$ cat config.mk
export PLATFORM = asap7
export DESIGN_NAME = read_enable_data_packer
export DESIGN_NICKNAME = d
export VERILOG_FILES = /design/src/rtl/read_enable_data_packer.sv
export SDC_FILE = /design/constraint.sdc
export NUM_CORES = 1
export LEC_CHECK = 0
export ABC_AREA = 1
export BUFFER_PORTS_ARGS = -buffer_cell BUFx2_ASAP7_75t_R
export CAP_MARGIN = 20
export CORE_MARGIN = 1
export CORE_UTILIZATION = 40
export CORNER = TC
export DETAILED_ROUTE_END_ITERATION = 12
export SYNTH_ARGS = -nofsm -noshare
export SYNTH_HDL_FRONTEND = slang
export SYNTH_SLANG_ARGS = --single-unit
$ cat constraint.sdc
# times in ps, capacitances in fF
create_clock -name clock -period 347 [get_ports clock]
set_input_delay 17.35 -clock clock [delete_from_list [all_inputs] [get_ports clock]]
set_output_delay 17.35 -clock clock [all_outputs]
set_load 2 [all_outputs]
$ cat src/rtl/read_enable_data_packer.sv
// Packs RATIO consecutive upstream FIFO words into one wide word behind a FIFO-style read interface.
// Optional partial-word flush is enabled by defining READ_ENABLE_DATA_PACKER_FLUSH_EN.
module read_enable_data_packer #(
  parameter int INPUT_WIDTH  = 8,
  parameter int RATIO        = 4,
  parameter int OUTPUT_WIDTH = INPUT_WIDTH * RATIO
) (
  input  logic                       clock,
  input  logic                       reset,
  output logic                       upstream_read_enable,
  input  logic [INPUT_WIDTH-1:0]     upstream_data,
  input  logic                       upstream_empty,
  input  logic                       downstream_read_enable,
  output logic [OUTPUT_WIDTH-1:0]    downstream_data,
  output logic                       downstream_empty
`ifdef READ_ENABLE_DATA_PACKER_FLUSH_EN
  ,
  input  logic                       flush,
  output logic [$clog2(RATIO+1)-1:0] downstream_count
`endif
);

  localparam int CW = $clog2(RATIO + 1);
  localparam logic [CW-1:0] FULL = CW'(RATIO);
  localparam logic [CW-1:0] ONE  = CW'(1'b1);

  logic [INPUT_WIDTH-1:0] r_lane [RATIO];
  logic [CW-1:0]          r_count;
  logic                   w_held;
  logic                   w_full;
  logic                   w_valid;
  logic                   w_pop_up;
  logic                   w_pop_down;
  logic [CW-1:0]          w_wr_idx;
  logic [CW-1:0]          w_cnt_after;

  assign w_full     = (r_count == FULL);
  assign w_valid    = w_full | w_held;
  assign w_pop_down = downstream_read_enable & w_valid;
  assign w_pop_up   = ~reset & ~upstream_empty & ~w_held & (~w_full | downstream_read_enable);
  assign upstream_read_enable = w_pop_up;
  assign downstream_empty     = ~w_valid;
  // A simultaneous pop restarts filling at lane 0 so there is no bubble between packed words.
  assign w_wr_idx = w_pop_down ? {CW{1'b0}} : r_count;

  // Fill count after this cycle's upstream and downstream pops.
  always_comb begin
    w_cnt_after = r_count;
    if (w_pop_up) begin
      w_cnt_after = w_pop_down ? ONE : (r_count + ONE);
    end else if (w_pop_down) begin
      w_cnt_after = {CW{1'b0}};
    end else begin
      w_cnt_after = r_count;
    end
  end

  // Lane storage and fill counter.
  always_ff @(posedge clock or posedge reset) begin
    if (reset) begin
      r_count <= {CW{1'b0}};
      for (int i = 0; i < RATIO; i++) begin
        r_lane[i] <= {INPUT_WIDTH{1'b0}};
      end
    end else begin
      r_count <= w_cnt_after;
      for (int i = 0; i < RATIO; i++) begin
        if (w_pop_up && (w_wr_idx == CW'(i))) begin
          r_lane[i] <= upstream_data;
        end else begin
          r_lane[i] <= r_lane[i];
        end
      end
    end
  end

  // Packed output; lanes beyond the fill level are zeroed only for a flushed partial word.
  always_comb begin
    downstream_data = {OUTPUT_WIDTH{1'b0}};
    for (int i = 0; i < RATIO; i++) begin
      downstream_data[i*INPUT_WIDTH +: INPUT_WIDTH] =
        (!w_held || (CW'(i) < r_count)) ? r_lane[i] : {INPUT_WIDTH{1'b0}};
    end
  end

`ifdef READ_ENABLE_DATA_PACKER_FLUSH_EN
  logic r_held;

  // Partial-word hold flag; flush uses the count after any same-cycle upstream pop.
  always_ff @(posedge clock or posedge reset) begin
    if (reset) begin
      r_held <= 1'b0;
    end else begin
      r_held <= (r_held & ~w_pop_down) |
                (flush & (w_cnt_after != {CW{1'b0}}) & (w_cnt_after != FULL));
    end
  end

  assign w_held           = r_held;
  assign downstream_count = w_valid ? r_count : {CW{1'b0}};
`else
  assign w_held = 1'b0;
`endif

endmodule
==> Word level (Yosys, flattened, before mapping) <==
Cells that the tools add are included.
{ "totals": {"regBits": 35, "inputBits": 12, "word_cells": 25} }
{ "classes": {"addsub": 1, "n_eq_ne": 4, "muxes": 3, "bitwise": 7, "reduce_logical": 5} }
{ "op_table": {"columns": ["op", "count"], "rows": [
  ["$mux 3", 3],
  ["$eq 3x2->1 const B", 2],
  ["$logic_and 1x1->1", 4],
  ["$add 3x1->3 const B", 1],
  ["$and 1x1->1", 3],
  ["$eq 3x1->1 const B", 1],
  ["$eq 3x3->1 const B", 1],
  ["$logic_not 3->1", 1],
  ["$not 1->1", 3],
  ["$or 1x1->1", 1]
]} }

==> Logic depth before layout (Yosys ltp) <==
Gate-level depths: netlist of run 1.
{ "depth": {"ltp_word": 5, "ltp_mapped": 9, "depth_no_buf": 6} }

==> Least setup slack after synthesis of run 1 <==
OpenSTA, ideal clock, no wires.
{ "synth_timing": {"path_type": "flip-flop to flip-flop", "from": "reg r_count[0]", "to": "reg r_lane[0] (netlist bit)", "t_arrival_ps": 243.9, "path_slack_ps": 79.5, "stages_incl_launch_ff": 8, "period_less_slack_ps": 267.5, "cell_sequence": "DFFASRHQNx1 -> NAND2x2 -> NOR2x2 -> AOI21x1 -> BUFx6f -> NAND2x2 -> BUFx12f -> OAI21x1"} }
{ "synth_between": {"elab_chain_cells": 5, "elab_cells_between_ends": 8, "cone_classes": "eq/ne: 2; mux: 1; bitwise: 4; reduce/logical: 1"} }
{ "synth_lines": {"columns": ["item", "line_no", "text"], "rows": [
  ["start: declaration", "28", "logic [CW-1:0] r_count;"],
  ["start signal: assignment", "61", "r_count <= {CW{1'b0}};"],
  ["start signal: assignment", "66", "r_count <= w_cnt_after;"],
  ["$eq 3x3->1", "37", "assign w_full = (r_count == FULL);"],
  ["$not 1->1", "40", "assign w_pop_up = ~reset & ~upstream_empty & ~w_held & (~w_full | downstream_read_enable);"],
  ["$or 1x1->1", "40", null],
  ["$and 1x1->1", "40", null],
  ["via upstream_read_enable", "10", "output logic upstream_read_enable,"],
  ["$logic_and 1x1->1", "68", "if (w_pop_up && (w_wr_idx == CW'(i))) begin"],
  ["end signal: indexed assignment", "63", "r_lane[i] <= {INPUT_WIDTH{1'b0}};"],
  ["end signal: indexed assignment", "69", "r_lane[i] <= upstream_data;"],
  ["end signal: indexed assignment", "71", "r_lane[i] <= r_lane[i];"],
  ["end: declaration", "27", "logic [INPUT_WIDTH-1:0] r_lane [RATIO];"]
]} }
The timed path passes the listed nets, and every way through them passes these cells.
A chain may end at the register's enable or synchronous reset.

==> Final worst setup path of run 1 <==
{ "layout_timing": {"from": "reg r_count[0]", "to": "reg r_lane[2] (netlist bit)"} }
{ "layout_between": {"elab_chain_cells": 5, "elab_cells_between_ends": 8, "cone_classes": "eq/ne: 2; mux: 1; bitwise: 4; reduce/logical: 1"} }
{ "layout_lines": {"columns": ["item", "line_no"], "rows": [
  ["$eq 3x3->1", "37"],
  ["$and 1x1->1 or $not 1->1 (tied branches)", "39, 40"],
  ["$mux 3 or $or 1x1->1 (tied branches)", null],
  ["$eq 3x2->1 or $and 1x1->1 (tied branches)", "68, 40"],
  ["$logic_and 1x1->1 (*)", "68"]
]} }
Every way passes the cells marked *; elsewhere a longest branch is shown, timed or not.

==> summary.md, run 1 <==
| Metric | Value |
|---|---|
| Most frequent cells in the layout | BUFx2 (60), INVx1 (41), DFFASRHQNx1 (35), TIEHIx1 (35), OAI21x1 (26) |
| Yosys reg bits | 35 |
| Critical Path Source Type | flop |
| Tot Pwr | 589 µW |
| Ratio of cells with drive above 1 in the final layout | 29.8% |
| GRT M2 Usage | 12.5% |
| Area grow syn2layout | 25.8% |
| Starting Density | 41.9% |
| Height of the die | a little over 10 µm |
| Final core utilization | between 50 and 60% |
| M4 Use GR | between 2 and 3% |
| Maximum vdd drop | 2860 µV |
| Clk_skew | 4.16 ps |
| Most used cell, CP | NAND2x2 |
| Antenna Nets Post-Route | 0 |
| MaxCap Viol Count | 0 |
| Share of the synthesized area in the top cell type | 49.9% |
| Crit Path Max Fanout | 17 |
| Final setup fails | 0 |
| Clk slew on worst S/H paths | 29 ps |
| Crit-path slowest cell | DFFASRHQNx1 |
| Max frequency | 3480 MHz |
| Antenna cell count | 0 |
| Clk root buf | BUFx2 |
| Final-report max-slew violation count | 0 |
| M2 WL | 170 µm |
| M4 WL | 40 µm |
| Core area | 63.4 µm² |
| Unrepaired setup endpoints after global routing | false |
| Routed wire per std cell | around 1.4 µm |
| Worst-Margin Slew | 107 ps |
| Status | finished, final reports clean |
| Worst setup path category | reg -> reg |
| Most common cell after layout, fill and taps aside | BUFx2 |
| PD cells | 17600 nW/µm² |
| Final worst-path cycle share | about 83% |
| Gr busiest metal | M2 |
| Worst hold slack | 1.98 ps |
| Synth area leaders | DFFASRHQNx1 (50%), OAI21x1 (11%), NAND2x1 (6.9%) |
| Synthesized cell area | around 27 µm² |
| Clock Path Buffers | 2 |
| Reg-to-reg slack, setup | 60 ps |
| Die Wd | 10.1 µm |
| DR iter-0 viols | 35 |
| Via density | approximately 5 |
| Number of fill cells in the layout | between 300 and 400 |
| Hold Path Class | in -> async |
| CP bufs+invs | 0 |
| Vias in the first global route | 1644 |
| Drc violations | 0 |
| DIE AREA | 103 µm² |
| Num CTS Buffers | 5 |
| Setup ws final | 59.9 ps |
| Hold_buf cts | 9 |
| DPL Wire Length | roughly 350 µm |
| Post-CTS Setup Repair Bufs | 0 |
| Critical Path AT | 330 ps |
| M3 WL | 230 µm |
| CTS tree | done |
| Num ports | 46 |
| GRT M3 Usage | between 10% and 20% |
| Sequential share of the synthesized area | 49.9% |
| Setup TNS | 0 ps |
| Post-Syn Instances | between 150 and 200 |
| Synth Area per Inst | 0.148 µm² |
| H-tree depth | 2 |
| Netlist cell types | 19 |
| Congestion Overflow GR | 0 |
| Floorplan row count | 29 |
| Tmin final | 287 ps |
| CP Data Required Time | 390 ps |
| First-pass GRT wire length | around 770 µm |
| Post-cts resize count | 0 |
| PortBufs | 45 |
| Initial DRT Pass Iterations | 3 |
| Final-report hold violation count | 0 |
| Crit-path leading delay family | simple AND/OR/NAND/NOR gates |
| Leakage | about 19 nW |
| Cell taking the most area after synthesis | DFFASRHQNx1 |
| Yosys warns | 1 |
| Total global-route track usage | 6.11% |
| Max-slew headroom at the worst pin | 66.6% |
| Cell Chain, Critical Path | NAND2x2, NOR2x2, AOI21x1, NAND2x2, NAND2x1, OAI21x1 |
| Place WS | approximately 68 ps |
| Final GP Congestion | 0.518 |
| Setup crit end kind | flop |
| Clock latency on the worst-skew pair | 50 ps |
| Final net count | 285 |
| Clk sink count | 35 |
| Crit path largest cell delay | 75 ps |
| Routed vias | between 1500 and 2000 |
| Largest net degree at the start of global routing | 36 |
| DRT Wirelength | 464 µm |
[cell families after synthesis]
group / after synthesis / synth area share, %
and+or+nand+nor: 56 / 22.0
buffers and inverters: 50 / 11.3
AOI/OAI and AO/OA: 37 / 16.0
DFF: 35 / 49.9
xor gates and xnor gates: 1 / 0.604
other: 1 / 0.165
[where the power goes]
| group | leakage (nW) | switching (mW) | internal [mW] |
|---|---|---|---|
| combinational | 13.0 | 0.182 | 0.122 |
| clock | 0.409 | 0.0356 | 0.0176 |
| sequential | 6.04 | 0.0294 | 0.202 |
| total | 19.4 | 0.247 | 0.342 |
[Yosys cell counts]
cell,instances
BUFx6f,3
OR2x2,1
AND2x2,1
NOR2x2,3
BUFx12f,2
XOR2x2,1
NAND3x2,2
TIEHIx1,1
INVx2,3
AO21x1,2
AOI21x1,9
AND3x1,1
NAND2x2,6
NOR2x1,21
DFFASRHQNx1,35
INVx3,1
NAND2x1,21
INVx1,41
OAI21x1,26
[registers in the layout (all words and copies together) (netlist names)]
signal / count
r_count: 3
r_lane: 32
[per-layer routing]
layer,part of all wire (%),vias up
M1,-,675
M2,37,918
M3,50,72
M4,8.6,29
M5,4.7,0
M6,0,0
M7,0,-
[stage by stage]
stage | instances | area, µm²
6_report | 330 | 33.4
5_1_grt | 330 | 33.4
4_1_cts | 330 | 33.4
3_5_place_dp | 315 | 32.3
3_3_place_gp | 315 | 32.3
2_1_floorplan | 214 | 28.1
[worst min-delay path: stages]
cell   delay, ps
BUFx2         16
INVx1          8
BUFx3         49
[area by class of cell]
type	instances	area (µm²)	area share, %
Clock buffer	6	0.437	1.31
Inverter	45	2.04	6.11
Multi-Input combinational cell	94	10.2	30.7
Sequential cell	35	13.3	39.7
Tap cell	58	1.69	5.06
Tie cell	35	1.53	4.58
Timing Repair Buffer	57	4.20	12.6
[final timing paths]
check / start / to / cells past startpoint
max: r_count[0]$_DFF_PP0_ / r_lane[2]$_DFFE_PP0P_ / 6
min: reset / r_count[1]$_DFF_PP0_ / 3
max reg2reg: r_count[0]$_DFF_PP0_ / r_lane[2]$_DFFE_PP0P_ / 6
min reg2reg: r_lane[26]$_DFFE_PP0P_ / r_lane[26]$_DFFE_PP0P_ / 1
max in group asynchronous: reset / r_lane[28]$_DFFE_PP0P_ / 3
min in group clock: upstream_data[3] / r_lane[11]$_DFFE_PP0P_ / 4
Power figures use the tool's default switching activity.
==> run 2, diff against run 1 <==
==> constraint.sdc (replaced) <==
# times in ps, capacitances in fF
create_clock -name clock -period 285 [get_ports clock]
set_input_delay 14.25 -clock clock [delete_from_list [all_inputs] [get_ports clock]]
set_output_delay 14.25 -clock clock [all_outputs]
set_load 2 [all_outputs]
==> run 2 against run 1 <==
  * Register-to-register slack got worse by 35 ps
  * Total power rose by 28%
  * Clock skew fell by 0.25 ps
  * Final area rose by 5.6%
  * Sequential power rose by 22%
  * Die area did not move
  * Clock power rose by 68%
  * Routed wire length rose by 0.86%
  * First-iteration DRC count fell by 37%
  * Largest cell class unchanged
==> summary.md, run 2 (synthesis results as in run 1) <==
| Metric | Value |
|---|---|
| Status | finished, final reports clean |
| DRT Wirelength | roughly 470 µm |
| Final-report max-slew violation count | 0 |
| R2R Path Start | r_count[0]$_DFF_PP0_ |
| Num CTS Buffers | 5 |
| Worst setup path category | reg -> reg |
| Post-cts resize count | 0 |
| MaxCap Viol Count | 0 |
| Worst hold slack | 3.39 ps |
| Leakage | 21.6 nW |
| Hold Path Class | in -> reg |
| Core area | 63.4 µm² |
| Largest Register | r_lane |
| PD cells | 21300 nW/µm² |
| Most common cell after layout, fill and taps aside | BUFx2 |
| Setup crit end kind | flop |
| Drc violations | 0 |
| Maximum vdd drop | 3530 µV |
| Antenna Nets Post-Route | 0 |
| Clk_skew | 3.91 ps |
| Starting Density | a little over two fifths |
| Final net count | 305 |
| CTS tree | done |
| Ratio of cells with drive above 1 in the final layout | 35.0% |
| Most frequent cells in the layout | BUFx2 (75), INVx1 (41), DFFASRHQNx1 (35), TIEHIx1 (35), OAI21x1 (26) |
| Crit Path Max Fanout | 17 |
| Final worst-path cycle share | just over 90% |
| DPL Wire Length | about 350 µm |
| Tmin final | 260 ps |
| Critical Path Start | r_count[0]$_DFF_PP0_ |
| Largest register FFs | 32 |
| Reg-to-reg slack, setup | 25 ps |
| Final setup fails | 0 |
| Clk root buf | BUFx2 |
| Unrepaired setup endpoints after global routing | false |
| DR iter-0 viols | 22 |
| Total global-route track usage | between 6 and 7% |
| Cell Count Post-Placement | 317 |
| Setup TNS | 0 ps |
| Routed wire per std cell | 1.33 µm |
| Critical Path Source Type | flop |
| Antenna cell count | 0 |
| Die Wd | 10.1 µm |
| PortBufs | 45 |
| Clk slew on worst S/H paths | 35 ps |
| Cell Count, Final, Fillers Out | between 300 and 400 |
| H-tree depth | 2 |
| Clock Path Buffers | 2 |
| Via density | approximately 5.0 |
| Num ports | 46 |
| Congestion Overflow GR | 0 |
| Largest net degree at the start of global routing | 36 |
| Floorplan row count | 29 |
| CP Data Required Time | between 300 and 400 ps |
| Clk sink count | 35 |
| Vias in the first global route | between 1500 and 2000 |
| Routed vias | about 1800 |
| Max frequency | 3850 MHz |
| Initial DRT Pass Iterations | 2 |
| First-pass GRT wire length | around 790 µm |
| Height of the die | 10.1 µm |
| Final-report hold violation count | 0 |
| DIE AREA | 103 µm² |
| Critical Path AT | about 300 ps |
| Max-slew headroom at the worst pin | 66.0% |
| Regs by FF count | r_lane (32), r_count (3) |
| Clock latency on the worst-skew pair | 52 ps |
| Worst-Margin Slew | 109 ps |
| Area grow syn2layout | 32.9% |
| Hold Crit Start | downstream_read_enable |
| Final GP Congestion | around 0.52 |
==> run 2: cell count changes in the layout (fill, tap and decap cells not counted) <==
cell | before | now
INVx3 | 1 | 2
BUFx6f | 0 | 1
BUFx2 | 60 | 75
BUFx10 | 0 | 1
INVx5 | 0 | 1
BUFx3 | 3 | 6
==> run 2: final cells by class <==
class / count / area (µm²)
clock inverters: 2 / 0.175
well taps: 58 / 1.69
fillers: 371 / 28.1
repair buffers: 77 / 5.77
tie cells: 35 / 1.53
inverters: 45 / 2.04
clock buffers: 6 / 0.569
flip-flops and latches: 35 / 13.3
multi-input cells: 94 / 10.2
==> run 2: per-stage QoR <==
stage | instance area (µm²) | total power, mW | setup slack (ps) | utilization [%]
6_report | 35.3 | 0.752 | 24.9 | 55.7
5_1_grt | 35.3 | 0.783 | 16.3 | 55.7
4_1_cts | 35.3 | 0.759 | 25.7 | 55.7
3_5_place_dp | 32.5 | 0.665 | 28.8 | 51.2
3_3_place_gp | 32.5 | 0.663 | 29.1 | 51.2
2_1_floorplan | 28.1 | 0.565 | 17.5 | -
==> run 2: worst paths after layout <==
kind | end | cells after the start
min in group asynchronous | r_lane[1]$_DFFE_PP0P_ | 4
max in group asynchronous | r_lane[28]$_DFFE_PP0P_ | 4
worst max-delay path | r_lane[5]$_DFFE_PP0P_ | 6
worst min register to register | r_lane[26]$_DFFE_PP0P_ | 1
worst max register to register | r_lane[5]$_DFFE_PP0P_ | 6
worst min-delay path | r_count[2]$_DFF_PP0_ | 4
==> run 2: repair_timing <==
item | 4_1_cts | 5_1_grt
endpoints found under the hold margin | 66 | 0
setup buffers | 2 | 0
endpoints found under the setup margin | 1 | 0
hold buffers | 25 | 0
==> run 2: metal layers <==
layer | global-route usage, % | wire length (µm) | part of all wire, % | up-vias
M7 | 0 | 0 | 0 | -
M1 | - | - | - | 717
M2 | 12.5 | 185 | 40 | 952
M3 | 12.4 | 224 | 48 | 70
M6 | 0 | 0 | 0 | 0
M4 | 2.76 | 34 | 7.3 | 28
M5 | 2.24 | 23 | 4.9 | 0
==> run 2: worst max-delay path: stages, from the launching register on <==
cell and delay, ps:
DFFASRHQNx1 73, BUFx3 33, OR2x2 28, NOR2x1 16
NAND2x2 54, NAND2x1 22, OAI21x1 11
==> run 2: power by group <==
group	internal (mW)	switching, mW
Combinational	0.156	0.225
Sequential	0.245	0.0362
Clock	0.0363	0.0531
Total	0.437	0.314
==> run 3, diff against run 2 <==
--- a/config.mk
+++ b/config.mk
@@ -8,7 +8,7 @@
 export ABC_AREA = 1
 export BUFFER_PORTS_ARGS = -buffer_cell BUFx2_ASAP7_75t_R
 export CAP_MARGIN = 20
-export CORE_MARGIN = 1
+export CORE_MARGIN = 1.5
 export CORE_UTILIZATION = 40
 export CORNER = TC
 export DETAILED_ROUTE_END_ITERATION = 12
==> run 3 against run 2 <==
  * Via count rose by 2.9%
  * Clock skew is 1.6 ps higher
  * Global-route usage shrank 0.75 points
  * First-iteration DRC count is 4.5% lower
  * Die area increased by 21%
  * Utilization shrank 0.12 points
  * Combinational power about the same
  * Total power decreased by 0.26%
  * Largest cell class unchanged
  * Largest power group unchanged
  * Maximum frequency fell by 0.64%
  * Register-to-register slack got worse by 2 ps
==> summary.md, run 3 (synthesis results as in run 1) <==
| Metric | Value |
|---|---|
| Clock latency on the worst-skew pair | 52 ps |
| Final worst-path cycle share | between 90 and 100% |
| Num CTS Buffers | 5 |
| Clock Path Buffers | 2 |
| Maximum vdd drop | 3880 µV |
| Critical Path Source Type | flop |
| Power Internal | 440 µW |
| Clk_skew | about 5.5 ps |
| PortBufs | 45 |
| Max-slew headroom at the worst pin | 67.0% |
| Total global-route track usage | approximately 5.4% |
| Unrepaired setup endpoints after global routing | false |
| DPL Wire Length | between 300 and 400 µm |
| Vias in the first global route | 1818 |
| Final setup fails | 0 |
| Most frequent cells in the layout | BUFx2 (76), INVx1 (41), DFFASRHQNx1 (35), TIEHIx1 (35), OAI21x1 (26) |
| Hold Path Class | in -> reg |
| Regs by FF count | r_lane (32), r_count (3) |
| First-pass GRT wire length | 836 µm |
| Initial DRT Pass Iterations | 3 |
| Tot Pwr | 750 µW |
| Congestion Overflow GR | 0 |
| Clk sink count | 35 |
| Clock power frac | 11.5% |
| Drc violations | 0 |
| Final-report max-slew violation count | 0 |
| Gate power share | a little over 50% |
| Setup crit end kind | flop |
| Setup TNS | 0 ps |
| M4 WL | 41 µm |
| Most common cell after layout, fill and taps aside | BUFx2 |
| Via density | 5.16 |
| Ratio of cells with drive above 1 in the final layout | a little over a third |
| Max frequency | 3820 MHz |
| Routed wire per std cell | between 1 and 1.5 µm |
| M2 WL | around 190 µm |
| Clk slew on worst S/H paths | 33 ps |
| Floorplan row count | 29 |
| DR iter-0 viols | 21 |
| Leakage | 21.4 nW |
| Reg-to-reg slack, setup | 23 ps |
| Largest net degree at the start of global routing | 36 |
| M3 WL | ~260 µm |
| DR top layer | M5 |
| Post-cts resize count | 0 |
| Area grow syn2layout | 32.6% |
| Worst setup path category | reg -> reg |
| Die Wd | 11.1 µm |
| Largest register FFs | 32 |
| Height of the die | about 11 µm |
| Tmin final | 262 ps |
| H-tree depth | 2 |
| Largest Register | r_lane |
| Net Sw Frac | 41.2% |
| Antenna Nets Post-Route | 0 |
| Core area | 63.4 µm² |
| Routed vias | 1818 |
| Seq pwr share | 37.7% |
| CTS tree | done |
| Antenna cell count | 0 |
| CP Data Required Time | 316 ps |
| Status | finished, final reports clean |
| Psw | 309 µW |
| Final GP Congestion | 0.535 |
| MaxCap Viol Count | 0 |
| Starting Density | 41.9% |
| DIE AREA | 124 µm² |
| DRT Wirelength | 512 µm |
| Crit Path Max Fanout | 17 |
| Final-report hold violation count | 0 |
| Final net count | 305 |
| Clk root buf | BUFx2 |
| Num ports | between 40 and 50 |
| PD cells | 21300 nW/µm² |
| Critical Path AT | 293 ps |
| Worst-Margin Slew | 106 ps |
[run 3: changes by cell type in the layout (fill, tap and decap cells not counted)]
cell,previous run,this run
BUFx6f,1,0
BUFx2,75,76
INVx5,1,0
BUFx3,6,8
INVx3,2,1
[run 3: final cells by class]
| class | instances | area [µm²] |
|---|---|---|
| Inverter | 45 | 2.04 |
| Tap cell | 58 | 1.69 |
| Tie cell | 35 | 1.53 |
| Multi-Input combinational cell | 94 | 10.2 |
| Timing Repair Buffer | 77 | 5.73 |
| Sequential cell | 35 | 13.3 |
| Fill cell | 406 | 28.2 |
| Clock buffer | 8 | 0.714 |
[run 3: worst max-delay path, cell delays in order (launching register included)]
cell         delay (ps)
DFFASRHQNx1          73
BUFx3                33
OR2x2                29
NOR2x1               16
NAND2x2              53
NAND2x1              22
OAI21x1              11
[run 3: routing by layer]
metal / up-vias / GRT usage [%]
M1: 717 / -
M2: 979 / 10.7
M3: 90 / 10.8
M4: 32 / 2.50
M5: 0 / 2.25
M6: 0 / 0
M7: - / 0
[run 3: metrics by stage]
| step | cell area (µm²) | hold slack (ps) | instances | utilization, % | setup WS (ps) |
|---|---|---|---|---|---|
| 2_1_floorplan | 28.1 | 20.2 | 214 | - | 17.5 |
| 3_3_place_gp | 32.5 | 42.8 | 317 | 51.2 | 27.6 |
| 3_5_place_dp | 32.5 | 43.4 | 317 | 51.2 | 25.6 |
| 4_1_cts | 34.9 | 0.439 | 348 | 55.1 | 23.7 |
| 5_1_grt | 35.2 | 1.74 | 352 | 55.5 | 12.3 |
| 6_report | 35.2 | 3.04 | 352 | 55.5 | 23.2 |
[run 3: what timing repair did]
action	CTS	global route
endpoints found under the hold margin	55	6
setup buffers	3	0
hold buffers	20	4
endpoints found under the setup margin	1	0
[run 3: path summary, 6_finish.rpt]
kind	startpoint	to	cells after the start
worst max register to register	r_count[0]$_DFF_PP0_	r_lane[5]$_DFFE_PP0P_	6
worst min-delay path	upstream_data[0]	r_lane[16]$_DFFE_PP0P_	4
max in group asynchronous	reset	r_lane[16]$_DFFE_PP0P_	4
min in group asynchronous	reset	r_lane[10]$_DFFE_PP0P_	4
worst min register to register	r_lane[25]$_DFFE_PP0P_	r_lane[25]$_DFFE_PP0P_	1
worst max-delay path	r_count[0]$_DFF_PP0_	r_lane[5]$_DFFE_PP0P_	6
[run 3: power by group through the flow]
stage	sequential, mW	clock [mW]	combinational [mW]
floorplan	0.287	0	0.277
global placement	0.287	0	0.377
detailed placement	0.288	0	0.379
CTS	0.283	0.0878	0.387
global route	0.286	0.0930	0.405
finish	0.283	0.0866	0.380
